`config.mk`:
```
export PLATFORM = ihp-sg13g2
export DESIGN_NAME = pipe_stage_skid
export DESIGN_NICKNAME = d
export VERILOG_FILES = /design/src/rtl/pipe_stage_skid_pkg.sv /design/src/rtl/pipe_stage_skid_sat_counter.sv /design/src/rtl/pipe_stage_skid.sv
export SDC_FILE = /design/constraint.sdc
export NUM_CORES = 1
export LEC_CHECK = 0
export BUFFER_PORTS_ARGS = -buffer_cell sg13g2_buf_2
export CAP_MARGIN = 20
export CORE_UTILIZATION = 51
export DETAILED_ROUTE_END_ITERATION = 6
export GPL_TIMING_DRIVEN = 1
export HOLD_SLACK_MARGIN = 0.02
export PLACE_DENSITY_LB_ADDON = 0.08
export SLEW_MARGIN = 20
export SYNTH_ARGS = -nofsm -noshare
export SYNTH_HDL_FRONTEND = slang
export SYNTH_SLANG_ARGS = --single-unit
```
`constraint.sdc`:
```
create_clock -name CLK -period 2.9 [get_ports CLK]
set_input_delay 0.725 -clock CLK [delete_from_list [all_inputs] [get_ports CLK]]
set_output_delay 0.725 -clock CLK [all_outputs]
set_load 0.01 [all_outputs]
```
`src/rtl/pipe_stage_skid_pkg.sv`:
```
// Shared types for the generic pipeline stage register: FSM state encoding
// and the default perf counter width.
package pipe_stage_skid_pkg;

  typedef enum logic [1:0] {
    PS_EMPTY = 2'd0,
    PS_ONE   = 2'd1,
    PS_TWO   = 2'd2
  } pstage_t;

  localparam int PERF_CNTW = 16;

endpackage

```
`src/rtl/pipe_stage_skid_sat_counter.sv`:
```
// Saturating up-counter for perf events; a clear beats an increment in the
// same cycle and the count sticks at all-ones instead of wrapping.
module sat_counter #(
  parameter int W = 16
) (
  input  logic         CLK,
  input  logic         nRST,
  input  logic         inc,
  input  logic         clr,
  output logic [W-1:0] q
);

  logic [W-1:0] cnt_q, cnt_d;

  always_comb begin
    cnt_d = cnt_q;
    if (clr) begin
      cnt_d = '0;
    end else if (inc && (cnt_q != {W{1'b1}})) begin
      cnt_d = cnt_q + 1'b1;
    end
  end

  always_ff @(posedge CLK or negedge nRST) begin
    if (!nRST) begin
      cnt_q <= '0;
    end else begin
      cnt_q <= cnt_d;
    end
  end

  assign q = cnt_q;

endmodule

```
`src/rtl/pipe_stage_skid.sv`:
```
// Generic valid/ready pipeline stage with stall, flush, optional 2-entry skid
// buffer (registered in_ready) and saturating stall/flush event counters.
module pipe_stage_skid
  import pipe_stage_skid_pkg::*;
#(
  parameter int DW   = 128,
  parameter bit SKID = 1'b1,
  parameter int CNTW = PERF_CNTW
) (
  input  logic            CLK,
  input  logic            nRST,
  input  logic            in_valid,
  output logic            in_ready,
  input  logic [DW-1:0]   in_data,
  output logic            out_valid,
  input  logic            out_ready,
  output logic [DW-1:0]   out_data,
  input  logic            stall,
  input  logic            flush,
  input  logic            cnt_clr,
  output logic [CNTW-1:0] stall_cnt,
  output logic [CNTW-1:0] flush_cnt
);

  pstage_t       state_q, state_d;
  logic [DW-1:0] main_q, main_d;
  logic [DW-1:0] skid_q, skid_d;
  logic          main_v_q, main_v_d;
  logic          skid_v_q, skid_v_d;
  logic          in_ready_c;
  logic          in_fire;
  logic          out_fire;
  logic          stall_inc;
  logic          flush_inc;

  // With the skid buffer, in_ready depends only on flops and the hazard
  // inputs, never on out_ready.
  always_comb begin
    if (SKID) begin
      in_ready_c = ~skid_v_q & ~stall & ~flush;
    end else begin
      in_ready_c = (~main_v_q | out_ready) & ~stall & ~flush;
    end
  end

  assign out_fire = main_v_q & out_ready & ~stall;
  assign in_fire  = in_valid & in_ready_c;

  always_comb begin
    state_d  = state_q;
    main_d   = main_q;
    main_v_d = main_v_q;
    skid_d   = skid_q;
    skid_v_d = skid_v_q;
    if (flush) begin
      state_d  = PS_EMPTY;
      main_v_d = 1'b0;
      skid_v_d = 1'b0;
    end else begin
      case (state_q)
        PS_EMPTY: begin
          if (in_fire) begin
            state_d  = PS_ONE;
            main_d   = in_data;
            main_v_d = 1'b1;
          end
        end
        PS_ONE: begin
          if (in_fire && out_fire) begin
            main_d = in_data;
          end else if (in_fire && SKID) begin
            state_d  = PS_TWO;
            skid_d   = in_data;
            skid_v_d = 1'b1;
          end else if (out_fire) begin
            state_d  = PS_EMPTY;
            main_v_d = 1'b0;
          end
        end
        PS_TWO: begin
          if (out_fire) begin
            state_d  = PS_ONE;
            main_d   = skid_q;
            skid_v_d = 1'b0;
          end
        end
        default: begin
          state_d  = PS_EMPTY;
          main_v_d = 1'b0;
          skid_v_d = 1'b0;
        end
      endcase
    end
  end

  // In the SKID=0 build skid_d never leaves its reset value, so the skid
  // flops are constant and drop out of the netlist.
  always_ff @(posedge CLK or negedge nRST) begin
    if (!nRST) begin
      state_q  <= PS_EMPTY;
      main_q   <= '0;
      main_v_q <= 1'b0;
      skid_q   <= '0;
      skid_v_q <= 1'b0;
    end else begin
      state_q  <= state_d;
      main_q   <= main_d;
      main_v_q <= main_v_d;
      skid_q   <= skid_d;
      skid_v_q <= skid_v_d;
    end
  end

  assign in_ready  = in_ready_c;
  assign out_valid = main_v_q;
  assign out_data  = main_q;

  assign stall_inc = main_v_q & ~out_fire & ~flush;
  assign flush_inc = flush & (main_v_q | skid_v_q);

  sat_counter #(.W(CNTW)) u_stall_cnt (
    .CLK  (CLK),
    .nRST (nRST),
    .inc  (stall_inc),
    .clr  (cnt_clr),
    .q    (stall_cnt)
  );

  sat_counter #(.W(CNTW)) u_flush_cnt (
    .CLK  (CLK),
    .nRST (nRST),
    .inc  (flush_inc),
    .clr  (cnt_clr),
    .q    (flush_cnt)
  );

endmodule

```
==> results of run 1 <==
==> flip-flops by register name (all words and copies together) (netlist names) <==
| name | cells |
|---|---|
| out_data | 128 |
| out_valid | 1 |
| skid_q | 128 |
| skid_v_q | 1 |
| state_q | 2 |
| u_flush_cnt.q | 16 |
| u_stall_cnt.q | 16 |
==> layout by cell type (no fill, tap or decap), drive strengths merged, types with 3 or more instances in the layout <==
master  count
nand4      11
and4        4
nor2b      17
dfrbpq    292
and2        5
nor2       24
nor4        9
nand3      13
or4         3
nor3       22
inv        12
o21ai      17
a21oi      19
nand2      16
buf       470
nand2b      5
or2         3
mux2      398
==> power by group through the flow <==
stage               logic, W  registers (W)  clock network (W)
floorplan           0.000894        0.00770                  0
global placement     0.00175        0.00772                  0
detailed placement   0.00178        0.00773                  0
CTS                  0.00178        0.00770            0.00341
global route         0.00190        0.00779            0.00356
finish               0.00176        0.00769            0.00338
==> worst max-delay path, stage by stage <==
cell	delay, ps
buf_2	80
nand3b_1	240
or4_1	220
o21ai_1	160
buf_1	290
buf_1	270
mux2_1	210
==> routing by layer <==
layer	wire length, um	GRT usage [%]	part of all wire, %
Metal5	0	0	0
Metal4	453	0.06753	1.0
Metal3	22890	16.73	51
Metal2	21420	19.65	48
==> stage by stage <==
step | setup WS [ps] | cell area (um2) | hold slack (ps) | util (%) | power, W
global route | 757.2 | 28930 | 320.7 | 61.74 | 0.01325
detailed placement | 543.7 | 26890 | 308.5 | 57.39 | 0.009506
global placement | 598.4 | 26890 | 307.0 | 57.39 | 0.009477
floorplan | 1157 | 24190 | 298.6 | - | 0.008593
finish | 884.1 | 28930 | 312.6 | 61.74 | 0.01282
CTS | 880.6 | 28930 | 316.3 | 61.74 | 0.01289
==> cell families (layout without fill, tap and decap cells) <==
logic type / after synthesis / in the layout / synth area share (%)
XOR/XNOR: 1 / 1 / 0.06000
flip-flops: 292 / 292 / 59.13
multiplexers: 398 / 398 / 29.85
AND/OR/NAND/NOR: 137 / 137 / 5.310
buffers and inverters: 74 / 482 / 4.155
AO/OA/AOI/OAI: 39 / 39 / 1.500
==> final timing paths <==
path | startpoint | to | slack, ps | cells after the start
setup / recovery | stall | out_data[52] | 880 | 7
hold / removal | out_data[85] | out_data[85] | 310 | 1
setup reg to reg | out_valid | out_data[52] | 1110 | 6
hold reg to reg | out_data[85] | out_data[85] | 310 | 1
max in group asynchronous | nRST | out_data[38] | 1430 | 5
min in group asynchronous | nRST | skid_q[122] | 670 | 1
==> cell type report <==
| type | instances | share of cell area, % |
|---|---|---|
| clock inverter | 1 | 0.03764 |
| multi-input combinational | 575 | 30.71 |
| inverter | 11 | 0.2070 |
| sequential | 292 | 49.45 |
| timing repair buffer | 421 | 12.58 |
| clock buffer | 49 | 7.007 |
==> synth_stat cells (3+ instances only) <==
| library cell | instances |
|---|---|
| a21oi_1 | 19 |
| and2_1 | 5 |
| and4_1 | 4 |
| buf_1 | 19 |
| buf_2 | 14 |
| buf_4 | 3 |
| buf_8 | 27 |
| dfrbpq_1 | 292 |
| inv_1 | 11 |
| mux2_1 | 398 |
| nand2_1 | 15 |
| nand2b_1 | 5 |
| nand3_1 | 13 |
| nand4_1 | 11 |
| nor2_1 | 24 |
| nor2b_1 | 15 |
| nor3_1 | 22 |
| nor4_1 | 8 |
| o21ai_1 | 17 |
| or2_1 | 3 |
| or4_1 | 3 |
==> metrics.md, run 1 <==
| Metric | Value |
|---|---|
| CTS Buffer Depth | 3 |
| Fmax | 496.1 MHz |
| Final setup TNS | 0 ps |
| RSZ-0062 raised after global routing | no |
| GRT Util Overall | 9.063% |
| Final Hold Fails | 0 |
| Min cycle time layout | 2016 ps |
| # H-tree levels | 3 |
| Synth Warn # | 1 |
| # clock sinks | 292 |
| Filler cell count | 2198 |
| HP Class | reg2reg |
| Grt ovf | 0 |
| Mean Syn Cell Area | 25.71 um2 |
| Total Wirelength | 44760 um |
| Seq pwr share | 60.0% |
| Worst slew pin tran | 411.8 ps |
| Num CTS Buffers | 46 |
| Required time of the worst setup path | 3080 ps |
| CTS tree | built |
| Layout area overhead | 19.56% |
| Detailed placement HPWL | 35260 um |
| Inst Count DP | 1299 |
| Row cnt | 57 |
| Core ar. | 46850 um2 |
| Antenna Nets Post-Route | 0 |
| Root Driver | buf_8 |
| Clock share of power | 26.4% |
| Setup Skew | 8.903 ps |
| Area of the multi-input gates | 8883 um2 |
| Fin crit share | 69.51% |
| Pleak | 1356 nW |
| Rel. slew slack | 83.58% |
| Max Cap Viol | 0 |
| Ratio of cells with drive above 1 in the final layout | 26.69% |
| Pwr Density | 443.3 nW/um2 |
| Sw Ratio | 17.81% |
| Remaining DRCs | 0 |
| Die Y | 252.8 um |
| # hold bufs at CTS | 0 |
| # setup viols final | 0 |
| Initial core utilization | 51.64% |
| Startpoint Class | input pin |
| Clock Latency Late Sink | 300 ps |
| Mapped Cells | 941 |
| DIE AREA | 63910 um2 |
| Int Power | 0.01054 W |
| Seq/Total Area, Yosys | 59.13% |
| Vias in the first global route | 9510 |
| # IOs | 297 |
| GP Congestion | 0.5833 |
| Crit. End Element | flip-flop |
| Syn Nets | 1076 |
| Register area | 14300 um2 |
| Yosys top cell by area | dfrbpq_1 |
| Outcome | finished clean |
| Post-CTS sizing | 0 |
| Register bit total from synthesis | 292 |
| P_sw | 0.002284 W |
| WS Path Type | in2reg |
| N_diodes | 0 |
| Initial drt markers | 296 |
| Worst-path fanout max | 8 |
| First-pass GRT wire length | 68200 um |
| Max-fanout violation count | 0 |
| Post-synthesis instance area | 24190 um2 |
| Setup Buffers After CTS | 0 |
| Detailed Routing Iterations Pass 1 | 4 |
| Worst-path clk slew | 20 ps |
| Final Slew Violations | 0 |
| Largest net degree at the start of global routing | 9 |
| Gate power share | 13.7% |
| Area fraction of the dominant cell type after synthesis | 59.13% |
| Vias/cell | 6.193 |
| DR WL/cell | 33.18 um |
| Initial antenna violation count | 0 |
| Well-Tap Cells | 0 |
| CP Data Arrival Time | 2200 ps |
| I/O Buffers | 296 |
| Die width | 252.8 um |
| Peak supply drop | 4996 uV |
| Non-filler cells, final | 1349 |
| Layout Nets | 1482 |
| Via count | 8355 |
| Top_reg_cell synth | dfrbpq_1 |
| Netlist cell types | 30 |
| Largest cells by area after synthesis | dfrbpq_1 59%, mux2_1 30%, buf_8 2.6% |
Power figures use the tool's default switching activity.
==> run 2: changes to the inputs <==
- CORE_UTILIZATION: 51 -> 50
- clock period: 2.9 -> 1.7 ns (I/O delays scaled with it)
==> metrics.md, run 2 (synthesized netlist as in run 1, its figures left out) <==
| Metric | Value |
|---|---|
| Area after DPL | 27600 um2 (+2.6%) |
| Initial antenna violation count | 0 (unchanged) |
| Final Hold Fails | 0 (unchanged) |
| Pleak | 1349 nW (-0.49%) |
| Layout Nets | 1506 (+1.6%) |
| # IOs | 297 (unchanged) |
| Metal4 wire length | 172 um (-62%) |
| # clock sinks | 292 (unchanged) |
| Post-CTS sizing | 0 (unchanged) |
| CTS tree | built |
| Seq pwr share | 59.7% (-0.3 points) |
| I/O Buffers | 296 (unchanged) |
| Detailed placement HPWL | 35400 um (+0.41%) |
| Pwr Density | 739.1 nW/um2 (+67%) |
| Gate power share | 14.0% (+0.3 points) |
| DIE AREA | 65010 um2 (+1.7%) |
| Clock share of power | 26.3% (about the same) |
| Fin crit share | 83.09% |
| WL Metal3 | 21780 um (-4.8%) |
| # hold bufs at CTS | 0 (unchanged) |
| Int Power | 0.01803 W (+71%) |
| Max-fanout violation count | 0 (unchanged) |
| Highest Signal Layer | Metal4 |
| Ratio of cells with drive above 1 in the final layout | 30.30% (+3.6 points) |
| Detailed Routing Iterations Pass 1 | 4 (unchanged) |
| Final instance area | 29640 um2 (+2.5%) |
| Final Slew Violations | 0 (unchanged) |
| Reg2reg path depth | 7 (+1) |
| CTS Buffer Depth | 3 (unchanged) |
| Initial core utilization | 51.19% (-0.45 points) |
| WS Path Type | reg2reg |
| Vias/cell | 6.061 (-2.1%) |
| Worst r2r src | out_valid |
| Final setup TNS | 0 ps (unchanged) |
| # setup viols final | 0 (unchanged) |
| Startpoint Class | flip-flop |
| Sw Ratio | 17.67% (-0.14 points) |
| Crit. End Element | flip-flop |
| Die Y | 255.0 um (+0.86%) |
| Peak supply drop | 9404 uV (+88%) |
| Num CTS Buffers | 46 (unchanged) |
| Wire length on Metal2 | 22830 um (+6.6%) |
| GRT Util Overall | 8.896% (-0.17 points) |
| Remaining DRCs | 0 (unchanged) |
| Required time of the worst setup path | 1880 ps (-1200 ps) |
| N_diodes | 0 (unchanged) |
| Die width | 255.0 um (+0.86%) |
| Fmax | 708.0 MHz |
| Total chip power | 0.02190 W (+71%) |
| Setup Buffers After CTS | 0 (unchanged) |
| Worst-path fanout max | 8 (unchanged) |
| Hold depth | 2 (+1) |
| Row cnt | 57 (unchanged) |
| Most common cell after layout, fill and taps aside | mux2_1 |
| Outcome | finished clean |
| Vias in the first global route | 9414 (-1.0%) |
| Min cycle time layout | 1412 ps |
| Hold Startpoint | cnt_clr |
| Rel. slew slack | 83.77% (+0.19 points) |
| P_sw | 0.003871 W (+69%) |
| Well-Tap Cells | 0 (unchanged) |
| Initial drt markers | 283 (-4.4%) |
| First-pass GRT wire length | 67550 um (-0.95%) |
| Most frequent cells in the layout | 398 x mux2_1, 324 x buf_2, 292 x dfrbpq_1, 83 x buf_1, 41 x buf_16 |
| Root Driver | buf_8 |
| Via count | 8322 (-0.39%) |
| Inst Count DP | 1323 (+1.8%) |
| Final Util | 62.70% (+0.96 points) |
| CP Data Arrival Time | 1600 ps (-600 ps) |
| HP Class | in2reg |
| # H-tree levels | 3 (unchanged) |
| Worst slew pin tran | 407.0 ps (-4.840 ps) |
| Grt ovf | 0 (unchanged) |
| Clock Latency Late Sink | 300 ps (about the same) |
| DR WL/cell | 32.61 um (-1.7%) |
| Hold EP | u_flush_cnt.q[7] |
| Total Wirelength | 44780 um (about the same) |
| R2R setup slack | 290 ps (-820 ps) |
| Layout area overhead | 22.50% |
| RSZ-0062 raised after global routing | no |
| Setup Skew | 6.116 ps (-2.787 ps) |
| GP Congestion | 0.5671 (-2.8%) |
| Max Cap Viol | 0 (unchanged) |
| Worst-path clk slew | 30 ps (about the same) |
| Core ar. | 47260 um2 (+0.88%) |
| Worst r2r dst | out_data[62] |
| Largest net degree at the start of global routing | 9 (unchanged) |
| Non-filler cells, final | 1373 (+1.8%) |
| Antenna Nets Post-Route | 0 (unchanged) |
run 2: worst max-delay path, stage by stage, from the launching register on:
cell      delay (ps)
dfrbpq_1         280
nand3b_1         180
or4_1            190
o21ai_1           70
buf_8            130
buf_4            110
buf_1            140
mux2_1           180
run 2: layout make-up:
| type | instances | area (um2) |
|---|---|---|
| clock inverters | 1 | 10.89 |
| flip-flops and latches | 292 | 14300 |
| clock buffers | 49 | 2027 |
| fillers | 2207 | 17630 |
| repair buffers | 445 | 4351 |
| multi-input cells | 575 | 8883 |
| inverters | 11 | 59.88 |
run 2: how the worst max path moves through the flow:
stage / startpoint / endpoint / slack, ps / cells after the start
finish: out_valid / out_data[62] / 290 / 7
detailed placement: in_valid / skid_q[47] / 30 / 8
global route: out_valid / out_data[61] / 170 / 7
floorplan: stall / out_data[0] / 260 / 9
global placement: stall / out_data[62] / 80 / 8
CTS: out_valid / out_data[61] / 260 / 7
run 2: per-stage QoR:
stage	setup slack, ps	hold slack, ps
6_report	287.5	301.4
5_1_grt	168.5	278.3
4_1_cts	256.2	276.5
3_5_place_dp	28.58	308.4
3_3_place_gp	79.53	307.6
2_1_floorplan	257.1	298.6
run 2: power by group through the flow:
stage,Sequential (W),Combinational [W],Clock (W)
6_report,0.0131,0.00306,0.00577
5_1_grt,0.0133,0.00332,0.00610
4_1_cts,0.0131,0.00312,0.00585
3_5_place_dp,0.0132,0.00311,0
3_3_place_gp,0.0132,0.00307,0
2_1_floorplan,0.0131,0.00152,0
run 2: routing by layer:
layer	global-route usage, %	vias to the layer above
Metal1	-	4480
Metal3	15.59	35
Metal5	0	-
Metal4	0	0
Metal2	20.41	3807
==> run 3: changes to the inputs <==
- ABC_AREA: default -> 1
- CORE_UTILIZATION: 50 -> 51
- clock period: 1.7 -> 1.4 ns (I/O delays scaled with it)
==> metrics.md, run 3 <==
| Metric | Value |
|---|---|
| Outcome | finished with violations |
| Failing checks | setup timing |
| Seq pwr share | 58.1% (-1.6 points) |
| Clock Latency Late Sink | 310 ps (about the same) |
| Remaining DRCs | 0 (unchanged) |
| Inst Count DP | 2007 (+52%) |
| P_sw | 0.006140 W (+59%) |
| Pleak | 1178 nW (-13%) |
| Max Cap Viol | 0 (unchanged) |
| Mean Syn Cell Area | 15.74 um2 (-39%) |
| Startpoint Class | flip-flop |
| Row cnt | 57 (unchanged) |
| Hold Startpoint | in_data[16] |
| CTS Buffer Depth | 3 (unchanged) |
| Non-filler cells, final | 2076 (+51%) |
| # setup viols final | 31 (+31) |
| First-pass GRT wire length | 77540 um (+15%) |
| I/O Buffers | 296 (unchanged) |
| HP Class | in2reg |
| Fmax | 682.1 MHz (-3.7%) |
| Final Hold Fails | 0 (unchanged) |
| Register bit total from synthesis | 292 (unchanged) |
| Gate power share | 17.6% (+3.6 points) |
| DIE AREA | 63450 um2 (-2.4%) |
| Pwr Density | 916.5 nW/um2 (+24%) |
| Layout area overhead | 31.54% |
| Worst slew pin tran | 233.6 ps (-173.4 ps) |
| Seq/Total Area, Yosys | 59.62% (+0.50 points) |
| Worst setup margin | -66.00 ps (-353.5 ps) |
| WS Path Type | reg2reg |
| Hold EP | skid_q[16] |
| Core ar. | 46640 um2 (-1.3%) |
| Hold depth | 3 (+1) |
| Rel. slew slack | 90.68% (+6.9 points) |
| # clock sinks | 292 (unchanged) |
| Clock share of power | 24.2% (-2.1 points) |
| Required time of the worst setup path | 1590 ps (-290 ps) |
| RSZ-0062 raised after global routing | yes |
| Commonest cells post-synth | 292 x dfrbpq_1, 291 x nor2_1, 269 x a21oi_1 |
| Largest net degree at the start of global routing | 9 (unchanged) |
| R2R setup slack | -70 ps (-350 ps) |
| N_diodes | 0 (unchanged) |
| Fin crit share | 104.7% (+22 points) |
| Sw Ratio | 21.23% (+3.6 points) |
| Syn Nets | 1659 (+54%) |
| Int Power | 0.02278 W (+26%) |
| Synth Warn # | 1 (unchanged) |
| GP Congestion | 0.5566 (-1.9%) |
| Antenna Nets Post-Route | 0 (unchanged) |
| Largest cells by area after synthesis | dfrbpq_1 60%, a21oi_1 10%, nor2_1 8.8% |
| Worst r2r src | u_flush_cnt.q[2] |
| Worst-path clk slew | 30 ps (about the same) |
| Final Slew Violations | 0 (unchanged) |
| Min cycle time layout | 1466 ps (+53.55 ps) |
| Worst-path fanout max | 3 (-5) |
| Initial core utilization | 51.44% (+0.25 points) |
| Die width | 251.9 um (-1.2%) |
| Top_reg_cell synth | dfrbpq_1 |
| DR WL/cell | 24.12 um (-26%) |
| Crit. End Element | flip-flop |
| Post-synthesis instance area | 23990 um2 (-0.83%) |
| Yosys top cell by area | dfrbpq_1 |
| CTS tree | built |
| Area fraction of the dominant cell type after synthesis | 59.62% (+0.50 points) |
| # IOs | 297 (unchanged) |
| Register area | 14320 um2 (+0.11%) |
| Worst r2r dst | u_flush_cnt.q[14] |
| Via count | 11.65k (+40%) |
| Detailed Routing Iterations Pass 1 | 5 (+1) |
| DP Worst Slack | -402.7 ps (-431.2 ps) |
| Ratio of cells with drive above 1 in the final layout | 26.30% (-4.0 points) |
| Area of the multi-input gates | 8145 um2 (-8.3%) |
| Detailed placement HPWL | 39600 um (+12%) |
| Layout Nets | 2209 (+47%) |
| Die Y | 251.9 um (-1.2%) |
| Most frequent cells in the layout | 360 x buf_2, 287 x nor2_1, 283 x dfrbpq_1, 266 x a21oi_1, 164 x nand2_1 |
| Vias/cell | 5.612 (-7.4%) |
| GRT Util Overall | 10.13% (+1.2 points) |
| Setup Skew | 11.96 ps (+5.844 ps) |
| Initial drt markers | 544 (+92%) |
| Root Driver | buf_8 |
| Num CTS Buffers | 46 (unchanged) |
| # hold bufs at CTS | 0 (unchanged) |
| WHS | 236.9 ps (-64.49 ps) |
| # H-tree levels | 3 (unchanged) |
| Most common cell after layout, fill and taps aside | buf_2 |
| Grt ovf | 0 (unchanged) |
| Max-fanout violation count | 0 (unchanged) |
| CP Data Arrival Time | 1660 ps (+60 ps) |
| Netlist cell types | 20 (-33%) |
| Filler cell count | 2261 (+2.4%) |
| Total Wirelength | 50060 um (+12%) |
| Initial antenna violation count | 0 (unchanged) |
| Mapped Cells | 1524 (+62%) |
| Well-Tap Cells | 0 (unchanged) |
| Reg2reg path depth | 14 (+7) |
| Top-count cell post-synth | dfrbpq_1 |
| Peak supply drop | 13880 uV (+48%) |
| Vias in the first global route | 11.97k (+27%) |
-- run 3: cell count changes after synthesis, moves of 5 or more --
cell / delta
nand2_1: +164
buf_1: +76
nand2_2: +5
buf_2: -14
nor4_1: -8
nor3_2: +6
nor2_1: +267
inv_1: +155
o21ai_1: +118
mux2_1: -398
a21oi_1: +250
nor2b_1: -13
nand3_1: +24
buf_8: -26
-- run 3: metal layers --
metal	GRT usage (%)	vias up	wire length, um
Metal1	-	6264	-
Metal2	24.80	5256	26670
Metal3	16.49	130	22700
Metal4	0	0	696
Metal5	0	-	0
-- run 3: what timing repair did --
| item | in CTS | in global routing |
|---|---|---|
| resized for setup | 21 | 30 |
| pin swaps | 9 | 11 |
| setup buffers | 5 | 16 |
| endpoints found under the setup margin | 58 | 55 |
-- run 3: how the worst max path moves through the flow --
stage	from	endpoint	slack, ps	depth (start not counted)
after global routing	u_flush_cnt.q[0]	u_flush_cnt.q[1]	-230	12
after floorplan	u_flush_cnt.q[0]	u_flush_cnt.q[2]	-180	12
after detailed placement	flush	out_data[0]	-400	13
after global placement	flush	out_data[114]	-120	11
after CTS	u_flush_cnt.q[0]	u_flush_cnt.q[1]	-50	12
final	u_flush_cnt.q[2]	u_flush_cnt.q[14]	-70	14
-- run 3: layout make-up --
type | count | area share (%)
multi-input combinational | 967 | 25.81
clock buffer | 49 | 6.422
timing repair buffer | 601 | 19.47
sequential | 292 | 45.38
inverter | 166 | 2.880
clock inverter | 1 | 0.03450
-- run 3: power groups by stage --
| stage | combinational [W] | clock, W | sequential, W |
|---|---|---|---|
| 5_1_grt | 0.00572 | 0.00738 | 0.0171 |
| 3_5_place_dp | 0.00508 | 0 | 0.0169 |
| 2_1_floorplan | 0.00209 | 0 | 0.0170 |
| 4_1_cts | 0.00515 | 0.00707 | 0.0169 |
| 3_3_place_gp | 0.00492 | 0 | 0.0169 |
| 6_report | 0.00510 | 0.00701 | 0.0168 |
-- run 3: critical path, stage by stage (launching register included) --
cell      delay (ps)
dfrbpq_2         190
inv_2             30
nor3_2           100
nand4_1          110
buf_2            110
nor3_2            90
nand3_1          130
nor3_2           110
buf_1            100
buf_2             80
nand2_2           50
nor2b_2           90
nand2_2           70
nor2_2            50
nor2_1            30
-- run 3: stage by stage --
stage / total power [W] / cell area, um2 / utilization, % / setup TNS [ps]
6_report: 0.02892 / 31560 / 67.66 / -1119
5_1_grt: 0.03018 / 31560 / 67.66 / -4923
4_1_cts: 0.02907 / 31340 / 67.19 / -458.8
3_5_place_dp: 0.02198 / 29170 / 62.53 / -23410
3_3_place_gp: 0.02180 / 29120 / 62.42 / -15680
2_1_floorplan: 0.01906 / 24030 / - / -3661
-- run 3: cells by family after synthesis --
group | Yosys count | share of synthesized area, %
AOI/OAI and AO/OA | 404 | 15.28
xor gates and xnor gates | 5 | 0.3025
buffers and inverters | 265 | 6.920
DFF | 292 | 59.62
and+or+nand+nor | 558 | 17.88
